[config.mk]
export PLATFORM = ihp-sg13g2
export DESIGN_NAME = updown_counter_n
export DESIGN_NICKNAME = d
export VERILOG_FILES = /design/src/rtl/updown_counter_n.sv
export SDC_FILE = /design/constraint.sdc
export NUM_CORES = 1
export LEC_CHECK = 0
export BUFFER_PORTS_ARGS = -buffer_cell sg13g2_buf_2
export CAP_MARGIN = 20
export CORE_AREA = 18 18 81 84
export DETAILED_ROUTE_END_ITERATION = 10
export DIE_AREA = 0 0 99 102
export HOLD_SLACK_MARGIN = 0.12
export SLEW_MARGIN = 10
export SYNTH_ARGS = -nofsm -noshare
export SYNTH_HDL_FRONTEND = slang
export SYNTH_SLANG_ARGS = --single-unit
[constraint.sdc]
create_clock -name CLK -period 2.5 [get_ports CLK]
set_clock_uncertainty 0.2 [all_clocks]
set_input_delay 0.125 -clock CLK [delete_from_list [all_inputs] [get_ports CLK]]
set_output_delay 0.125 -clock CLK [all_outputs]
set_load 0.005 [all_outputs]
[src/rtl/updown_counter_n.sv]
// Parametrised synchronous up/down counter with 74169-style control pins.
// It adds a runtime-loadable terminal limit, a wrap or saturate mode and a
// registered terminal-event pulse. Stages cascade by wiring RCOB to ENTB.
module updown_counter_n #(
    parameter int               WIDTH     = 4,
    parameter logic [WIDTH-1:0] LIMIT_RST = {WIDTH{1'b1}},
    parameter bit               SATURATE  = 1'b0
) (
    input  logic             CLK,
    input  logic             RSTB,
    input  logic [WIDTH-1:0] A,
    input  logic             LOADB,
    input  logic             LIMLDB,
    input  logic             U_DB,
    input  logic             ENPB,
    input  logic             ENTB,
    output logic [WIDTH-1:0] Q,
    output logic [WIDTH-1:0] LIMIT,
    output logic             RCOB,
    output logic             TC_EVT
);

    logic             terminal;
    logic             count_en;
    logic [WIDTH-1:0] q_next;

    // Boundary detect and ripple carry; RCOB follows direction changes in the same cycle.
    always_comb begin
        terminal = U_DB ? (Q >= LIMIT) : (Q == '0);
        count_en = LOADB & ~ENPB & ~ENTB;
        RCOB     = ~(~ENTB & terminal);
    end

    // Next counter value: a load wins over counting, then step, wrap or hold at the boundary.
    always_comb begin
        // NOTE: default first so every path assigns q_next and no latch is inferred.
        q_next = Q;
        if (!LOADB) begin
            q_next = A;
        end else if (count_en) begin
            if (U_DB) begin
                if (!terminal)     q_next = Q + 1'b1;
                else if (!SATURATE) q_next = '0;
            end else begin
                if (!terminal)     q_next = Q - 1'b1;
                else if (!SATURATE) q_next = LIMIT;
            end
        end
    end

    // State registers with synchronous active-low reset; decisions use the pre-edge LIMIT.
    always_ff @(posedge CLK) begin
        // NOTE: non-blocking assignments so every register samples pre-edge values.
        if (!RSTB) begin
            Q      <= '0;
            LIMIT  <= LIMIT_RST;
            TC_EVT <= 1'b0;
        end else begin
            Q      <= q_next;
            TC_EVT <= count_en & terminal;
            if (!LIMLDB) LIMIT <= A;
        end
    end

endmodule

# Word level (Yosys, flattened, before mapping)
# Index checks and enable logic that the tools add are counted.
# op_classes
n_addsub	2
n_lt_le_gt_ge	1
eq_ne	1
mux	6
bitwise_logic	7
reduce_logical	1
# ops
cell	n
4-bit two-way mux	5
4-bit by 1-bit adder with 4-bit output, second input constant	1
1-bit AND	4
4-bit greater-or-equal comparator	1
4-bit logical NOT	1
4-bit by 1-bit subtractor with 4-bit output, second input constant	1
1-bit NOT	3
2-bit by 1-bit != test with 1-bit output, second input constant	1
1-bit two-way mux	1
# totals
register_bits	9
input_bits	11
wordCells	21

# Depth between registers and ports, before layout
# Gate-level depths: netlist of run 1.
# depth
word_depth	6
ltp_mapped	5
depth_no_buf	5

# Worst setup path before layout of run 1
# OpenSTA, ideal clock, no wires.
# synth_path
path_type	flip-flop to flip-flop
startpoint	reg Q[0]
endpoint	reg Q[3]
setup_ns	0.139
arrival_time_ns	0.882
path_slack_ns	1.280
path_stages_with_launch	6
path_buffers	0
period_less_slack_ns	1.220
path_cell_list	dfrbpq_1 > nand2b_1 > a221oi_1 > nor2_1 > or4_1 > a221oi_1
# synth_between
elab_chain_len	6
elab_cells_between_ends	10
cone_classes	2 x add/sub; 1 x order compare; 6 x mux; 1 x reduce/logical
# synth_rtl
element	line	source
start, declared	17	output logic [WIDTH-1:0] Q,
start signal, assigned	59	Q <= q_next;
4-bit greater-or-equal comparator or 4-bit logical NOT (tied branches)	29	terminal = U_DB ? (Q >= LIMIT) : (Q == '0);
1-bit two-way mux	29	
4-bit two-way mux, on equally long branches	45, 42	
4-bit two-way mux *	41	if (U_DB) begin
4-bit two-way mux *	40	end else if (count_en) begin
4-bit two-way mux *	38	if (!LOADB) begin
# Mark *: on every way between the ends. The rest lies on a longest branch, timed or not. The select of a mux whose other input is x is not followed.
# A chain may end at the register's enable or synchronous reset.

# Worst setup path in the final report of run 1
# layout_path
startpoint	in LOADB
endpoint	reg TC_EVT
# layout_between
elab_chain_len	3
# layout_rtl
element	line	source
start, declared	12	input logic LOADB,
1-bit AND (2 in series)	30	count_en = LOADB & ~ENPB & ~ENTB;
1-bit AND	60	TC_EVT <= count_en & terminal;
end signal, assigned	60	
end, declared	20	output logic TC_EVT
# No other way between the ends.

==> flow_summary.ini, run 1 <==
[place]
hpwl_um = 2160
portBuffers = 20
place_area_um2 = 1440
gp_congestion = 0.516

[routing]
vias_per_cell = 5.28
dr.first_iter.drc_count = 68
detail-route-antenna-nets = 0
drcViolationCount = 0
routed_wl_um = 2830
drt_pass1_iterations = 4
wl_per_cell_um = 20.4
vias = 734

[timing]
tns_ns = 0
whs_ns = 0.147
worstMarginPinSlew_ns = 0.222
final-hold-violation-count = 0
finalCriticalPeriod_ns = 1.86
finalCritPeriodShare_pct = 74.5
slew_viol_final = 0
drv_fanout = 0
slew_headroom_pct = 91.1
setup_viol = 0
clock.fmax_mhz = 537
rsz0062_at_grt = no

[critical_path]
worst_setup_path_end_kind = flip-flop
criticalPathCategory = input port to flip-flop
start_kind = input port
critPathRequiredTime_ns = 2.35
cp_max_fo = 6
cp.arrival_ns = 1.72

[grt]
track_usage_pct = 4.24
overflow = 0
grt_pass1_wl_um = 4680
grt_pass1_vias = 747
antenna_found_initial = 0
grt_max_degree = 9

[power_and_ir_drop]
pwr_density_cell_nw_per_um2 = 199
p_seq_share_pct = 58.7
power.leakage_nw = 150
p_int_mw = 0.272
p_switching_mw = 0.0776
ir_worst_vdd_mv = 1.29
swShare_pct = 22.2
total_power_mw = 0.350
p_comb_share_pct = 24.5
clockPowerShare_pct = 16.7

[layout]
num_antenna_cells = 0
layout_common_cells = buf_2 (23), dlygate4sd3_1 (18), dfrbpq_1 (9), tiehi (9)
area_growth_pct = 51.0
fin_util_pct = 43.9
layout-drive-gt1-share_pct = 20.1
final_common_cell = buf_2
fin_area_um2 = 1760
finalNetCount = 151
fillCellCount = 256

[clock_network]
cts_buffer_depth = 2
cts_setup_buffers = 0
clk_latency_ns = 0.16
htree_levels = 1
hold_buffers = 18
cts_tree = done
cts_resized = 0
cts-root-buf = buf_2
numCtsBuffers = 3
clock-sinks = 9
path_clk_slew_ns = 0.06

[status]
status = finished clean

[floorplan]
start_util_pct = 29.1
die_x_um = 99
rows = 17
die_h_um = 102
die_area_um2 = 10100
core_area_um2 = 4010
tap_cells = 0
io_pins = 21

[synthesis]
yosysWarningCount = 1
syn_avg_cell_area_um2 = 13.7
seq_area_frac_synth_pct = 37.8
netlist_area_um2 = 1170
ys_ff_latch = 9
syn_inst = 85
synth.distinct_cells = 24

[hold_path]
min-delay-path-class = input port to flip-flop

[job]
maxCapViolations = 0
==> sequential cells by signal (all words and copies together) (netlist names) <==
signal  count
LIMIT       4
TC_EVT      1
Q           4
==> worst max-delay path, stage by stage <==
cell	delay (ns)
dlygate4sd3_1	0.34
buf_2	0.10
buf_1	0.13
nand3_1	0.13
dlygate4sd3_1	0.43
nor3_1	0.08
dlygate4sd3_1	0.38
==> cells by family (layout without fill, tap and decap cells) <==
kind of cell	Yosys count	after routing	synth area share (%)
compound gates	20	20	18.5
xor+xnor	3	3	3.73
buf+inv	8	54	4.04
flops	9	9	37.8
other cells	1	9	0.622
simple gates	44	44	35.3
==> final cells by class <==
cell class	instances	area, µm²	area share [%]
Multi-Input combinational cell	67	671	38.1
Timing Repair Buffer	44	519	29.5
Sequential cell	9	441	25.0
Tie cell	9	65.3	3.71
Inverter	6	32.7	1.85
Clock buffer	3	27.2	1.54
Clock inverter	1	5.44	0.309
==> synthesized netlist by cell type <==
cell      count  share of area (%)
inv_1         6                2.8
a21oi_1       5                3.9
or2_1         1               0.78
or4_1         1                1.2
nor4_2        1                1.9
or3_2         2                2.5
or3_1         1                1.1
xnor2_1       3                3.7
dfrbpq_1      9                 38
nand2b_1      7                5.4
nor2b_1       2                1.6
and2_1        1               0.78
a221oi_1      4                5.0
a22oi_1       1               0.93
nand3_1       6                4.7
or2_2         1               0.93
buf_1         2                1.2
nor2_1        8                5.0
o21ai_1       7                5.4
a21o_1        3                3.3
nor3_1        4                3.1
nor3_2        1                1.4
tiehi         1               0.62
nand2_1       8                5.0
==> power groups by stage <==
stage / sequential, mW / clock, mW / combinational [mW]
2_1_floorplan: 0.211 / 0 / 0.0383
3_3_place_gp: 0.208 / 0 / 0.0660
3_5_place_dp: 0.209 / 0 / 0.0675
4_1_cts: 0.206 / 0.0605 / 0.0845
5_1_grt: 0.206 / 0.0684 / 0.0948
6_report: 0.206 / 0.0585 / 0.0859
==> layer usage <==
| layer | vias to the layer above | global-route usage, % | wire, µm |
|---|---|---|---|
| Metal1 | 404 | - | - |
| Metal2 | 315 | 12.7 | 1750 |
| Metal4 | 0 | 0 | 49 |
| Metal5 | - | 0 | 0 |
| Metal3 | 15 | 5.09 | 1030 |
==> through the flow <==
| stage | cells | setup slack [ns] |
|---|---|---|
| 6_report | 139 | 0.638 |
| 3_5_place_dp | 117 | 1.03 |
| 4_1_cts | 139 | 0.663 |
| 3_3_place_gp | 117 | 1.13 |
| 5_1_grt | 139 | 0.550 |
| 2_1_floorplan | 93 | 1.28 |
==> worst paths after layout <==
path,start,to,slack [ns],cells after the start
worst max register to register,Q[0],Q[3],0.69,7
worst min register to register,Q[2],Q[2],0.21,2
worst max-delay path,LOADB,TC_EVT,0.64,7
worst min-delay path,ENPB,Q[0],0.15,6
Power figures use the tool's default switching activity.
==> run 2, diff against run 1 <==
==> constraint.sdc (replaced) <==
create_clock -name CLK -period 1.8 [get_ports CLK]
set_clock_uncertainty 0.2 [all_clocks]
set_input_delay 0.09 -clock CLK [delete_from_list [all_inputs] [get_ports CLK]]
set_output_delay 0.09 -clock CLK [all_outputs]
set_load 0.005 [all_outputs]
==> flow_summary.ini, run 2 (synthesis results as in run 1) <==
[status]
status = finished clean

[layout]
area_growth_pct = 58.0
top_regs = LIMIT: 4 flops, Q: 4 flops, TC_EVT: 1 flops
multi_input_area_um2 = 680
final_common_cell = buf_2
register_area_um2 = 441
finalNetCount = 156
final_cells = 144
layout_common_cells = buf_2 (24), dlygate4sd3_1 (21), dfrbpq_1 (9), tiehi (9), nand2_1 (8)
layout-drive-gt1-share_pct = 21.5
fin_util_pct = 46.0
num_antenna_cells = 0
fin_area_um2 = 1840
fillCellCount = 252

[place]
dp.cells = 117
portBuffers = 20
gp_congestion = 0.509
hpwl_um = 2100
place_area_um2 = 1440

[timing]
clock.fmax_mhz = 564
setup_viol = 0
drv_fanout = 0
final-hold-violation-count = 0
finalCriticalPeriod_ns = 1.77
finalCritPeriodShare_pct = 98.6
worstMarginPinSlew_ns = 0.163
whs_ns = 0.136
slew_headroom_pct = 93.5
slew_viol_final = 0

[grt]
antenna_found_initial = 0
use_metal4_pct = 0
metal3_usage_pct = 5.57
grt_pass1_wl_um = 4540
grtUsagemetal2_pct = 11.4
busiest_layer = Metal2
overflow = 0
track_usage_pct = 4.09
grt_max_degree = 9
grt_pass1_vias = 770

[critical_path]
crit_top_cell = a221oi_1
timing.rr.end = Q[3]
start_kind = flip-flop
criticalPathCategory = flip-flop to flip-flop
slowest_stage = dlygate4sd3_1
startpoint = Q[1]
path_buf_inv = 3
critPathRequiredTime_ns = 1.65
endpoint = Q[3]
path_cells = buf_1 -> nand2b_1 -> a221oi_1 -> buf_2 -> nor2_2 -> or4_1 -> a221oi_1 -> dlygate4sd3_1
critical_path_depth = 8
path_delay_family = buffers and inverters
crit_path_max_incr_delay_ns = 0.40
cp_max_fo = 5
reg2reg_slack_ns = 0.03
r2r_cells = 8
worst_setup_path_end_kind = flip-flop
cp.arrival_ns = 1.62
r2r-start = Q[1]

[clock_network]
cts_buffer_depth = 2
clock-sinks = 9
numCtsBuffers = 3
cts-root-buf = buf_2
htree_levels = 1
cts_tree = done
clk_latency_ns = 0.16
path_clk_slew_ns = 0.06

[routing]
dr_wl_metal3_um = 1090
vias_per_cell = 5.19
drt_pass1_iterations = 4
drcViolationCount = 0
vias = 748
dr.first_iter.drc_count = 39
wl_metal4_um = 106
wl_per_cell_um = 19.4
wl_metal2_um = 1600
detail-route-antenna-nets = 0
routed_wl_um = 2790

[floorplan]
start_util_pct = 29.1
die_x_um = 99
io_pins = 21
core_area_um2 = 4010
rows = 17
die_h_um = 102
tap_cells = 0
die_area_um2 = 10100

[power_and_ir_drop]
ir_worst_vdd_mv = 1.46
power.leakage_nw = 147
pwr_density_cell_nw_per_um2 = 267
total_power_mw = 0.492

[hold_path]
hold_depth = 5
min-delay-path-class = input port to flip-flop

[job]
maxCapViolations = 0
run 2: final cells by class:
type	count	area share, %
Multi-Input combinational cell	67	36.9
Tie cell	9	3.54
Clock buffer	3	1.48
Inverter	6	1.77
Timing Repair Buffer	49	32.1
Clock inverter	1	0.295
Sequential cell	9	23.9
run 2: worst min-delay path by stage:
stage | start | endpoint | slack (ns)
final | ENPB | Q[1] | 0.14
after CTS | ENPB | Q[1] | 0.14
after floorplan | LIMLDB | LIMIT[1] | 0.02
after detailed placement | A[2] | LIMIT[2] | 0.09
after global routing | ENPB | Q[1] | 0.19
after global placement | A[3] | LIMIT[3] | 0.09
run 2: repair_timing:
action | 4_1_cts | 5_1_grt
endpoints found under the hold margin | 9 | 0
hold buffers | 22 | 0
gates resized for setup | 0 | 3
setup buffers | 0 | 1
setup endpoints to repair | 0 | 5
run 2: through the flow:
stage,TNS (ns),worst slack (ns)
6_report,0,0.0257
5_1_grt,-0.111,-0.0517
4_1_cts,0,0.0263
3_5_place_dp,0,0.394
3_3_place_gp,0,0.457
2_1_floorplan,0,0.580
run 2: layer usage:
layer   up-vias  part of all wire (%)
Metal5        -                     0
Metal4        0                   3.8
Metal3       17                    39
Metal2      320                    57
Metal1      411                     -
run 2: tightest hold or removal path, cell delays in order:
cell and delay, ns:
buf_2 0.06, nor2_1 0.07, a221oi_1 0.13, nor2_1 0.05, a21o_1 0.07
run 2: power by group:
group	total, mW	switching (mW)	internal (mW)
combinational	0.127	0.0544	0.0729
clock	0.0796	0.0446	0.0348
sequential	0.285	0.00816	0.277
==> run 3, diff against run 2 <==
==> constraint.sdc (replaced) <==
create_clock -name CLK -period 2.26 [get_ports CLK]
set_clock_uncertainty 0.2 [all_clocks]
set_input_delay 0.113 -clock CLK [delete_from_list [all_inputs] [get_ports CLK]]
set_output_delay 0.113 -clock CLK [all_outputs]
set_load 0.005 [all_outputs]
==> flow_summary.ini, run 3 (synthesis results as in run 1) <==
[timing]
rsz0062_at_grt = no
setup_viol = 0
finalCritPeriodShare_pct = 86.7
worstMarginPinSlew_ns = 0.215
slew_headroom_pct = 91.4
tns_ns = 0
clock.fmax_mhz = 510
final-hold-violation-count = 0
slew_viol_final = 0
fin_ws_ns = 0.301
finalCriticalPeriod_ns = 1.96
drv_fanout = 0

[grt]
grt_max_degree = 9
track_usage_pct = 4.20
overflow = 0
antenna_found_initial = 0
grt_pass1_vias = 748
grt_pass1_wl_um = 4720

[clock_network]
htree_levels = 1
clock-sinks = 9
cts_tree = done
hold_buffers = 20
cts_resized = 0
cts-root-buf = buf_2
cts_buffer_depth = 2
clk_latency_ns = 0.16
cts_setup_buffers = 0
numCtsBuffers = 3
path_clk_slew_ns = 0.06

[layout]
fin_util_pct = 44.8
layout-drive-gt1-share_pct = 19.9
finalNetCount = 153
num_antenna_cells = 0
fillCellCount = 252
layout_common_cells = buf_2 (23), dlygate4sd3_1 (20), dfrbpq_1 (9), tiehi (9)
fin_area_um2 = 1790
area_growth_pct = 53.8
final_common_cell = buf_2
top_regs = LIMIT: 4 flops, Q: 4 flops, TC_EVT: 1 flops

[floorplan]
tap_cells = 0
die_h_um = 102
core_area_um2 = 4010
die_area_um2 = 10100
start_util_pct = 29.1
die_x_um = 99
io_pins = 21
rows = 17

[routing]
dr_wl_metal3_um = 1070
drt_pass1_iterations = 4
wl_per_cell_um = 19.7
wl_metal4_um = 106
wl_metal2_um = 1600
dr.first_iter.drc_count = 67
vias = 742
routed_wl_um = 2780
drcViolationCount = 0
vias_per_cell = 5.26
detail-route-antenna-nets = 0

[critical_path]
r2r_cells = 7
startpoint = ENPB
reg2reg_slack_ns = 0.46
critPathRequiredTime_ns = 2.11
timing.rr.end = Q[3]
criticalPathCategory = input port to flip-flop
cp.arrival_ns = 1.81
cp_max_fo = 5
start_kind = input port
r2r-start = Q[0]
endpoint = TC_EVT
worst_setup_path_end_kind = flip-flop

[power_and_ir_drop]
pwr_density_cell_nw_per_um2 = 216
power.leakage_nw = 149
ir_worst_vdd_mv = 1.76

[place]
portBuffers = 20
place_area_um2 = 1440
gp_congestion = 0.509
hpwl_um = 2140
dp_slack_ns = 0.834

[hold_path]
min-delay-path-class = input port to flip-flop

[status]
status = finished clean

[job]
maxCapViolations = 0
[run 3: where the power goes]
part	switching [mW]	internal, mW	total [mW]
Sequential	0.00651	0.221	0.227
Clock	0.0354	0.0277	0.0633
Combinational	0.0416	0.0551	0.0968
[run 3: how the worst min path moves through the flow]
stage | startpoint | end | slack (ns) | depth (start not counted)
finish | U_DB | Q[1] | 0.14 | 4
CTS | U_DB | Q[1] | 0.13 | 4
global placement | A[2] | LIMIT[2] | 0.11 | 3
floorplan | LIMLDB | LIMIT[1] | 0.04 | 2
global route | U_DB | Q[2] | 0.17 | 4
detailed placement | A[1] | LIMIT[1] | 0.12 | 3
[run 3: layer usage]
| layer | GRT usage (%) | share of wire (%) | up-vias |
|---|---|---|---|
| Metal1 | - | - | 408 |
| Metal2 | 12.3 | 57 | 317 |
| Metal3 | 5.24 | 39 | 17 |
| Metal4 | 0 | 3.8 | 0 |
| Metal5 | 0 | 0 | - |
[run 3: critical path: stages]
cell and delay [ns]:
dlygate4sd3_1 0.36, buf_2 0.08, nor2_1 0.18, nand3_1 0.18, dlygate4sd3_1 0.43, nor3_1 0.08, dlygate4sd3_1 0.38
[run 3: area by class of cell]
class	count	area (µm²)	share of cell area (%)
multi-input combinational	67	671	37.4
timing repair buffer	46	552	30.7
sequential	9	441	24.6
tie	9	65.3	3.64
inverter	6	32.7	1.82
clock buffer	3	27.2	1.52
clock inverter	1	5.44	0.303
[run 3: per-stage QoR]
step / cells / power, mW / hold WS, ns
after CTS: 141 / 0.390 / 0.128
after global placement: 117 / 0.304 / 0.114
after detailed placement: 117 / 0.305 / 0.119
after floorplan: 93 / 0.275 / 0.0400
final: 141 / 0.387 / 0.141
after global routing: 141 / 0.411 / 0.170
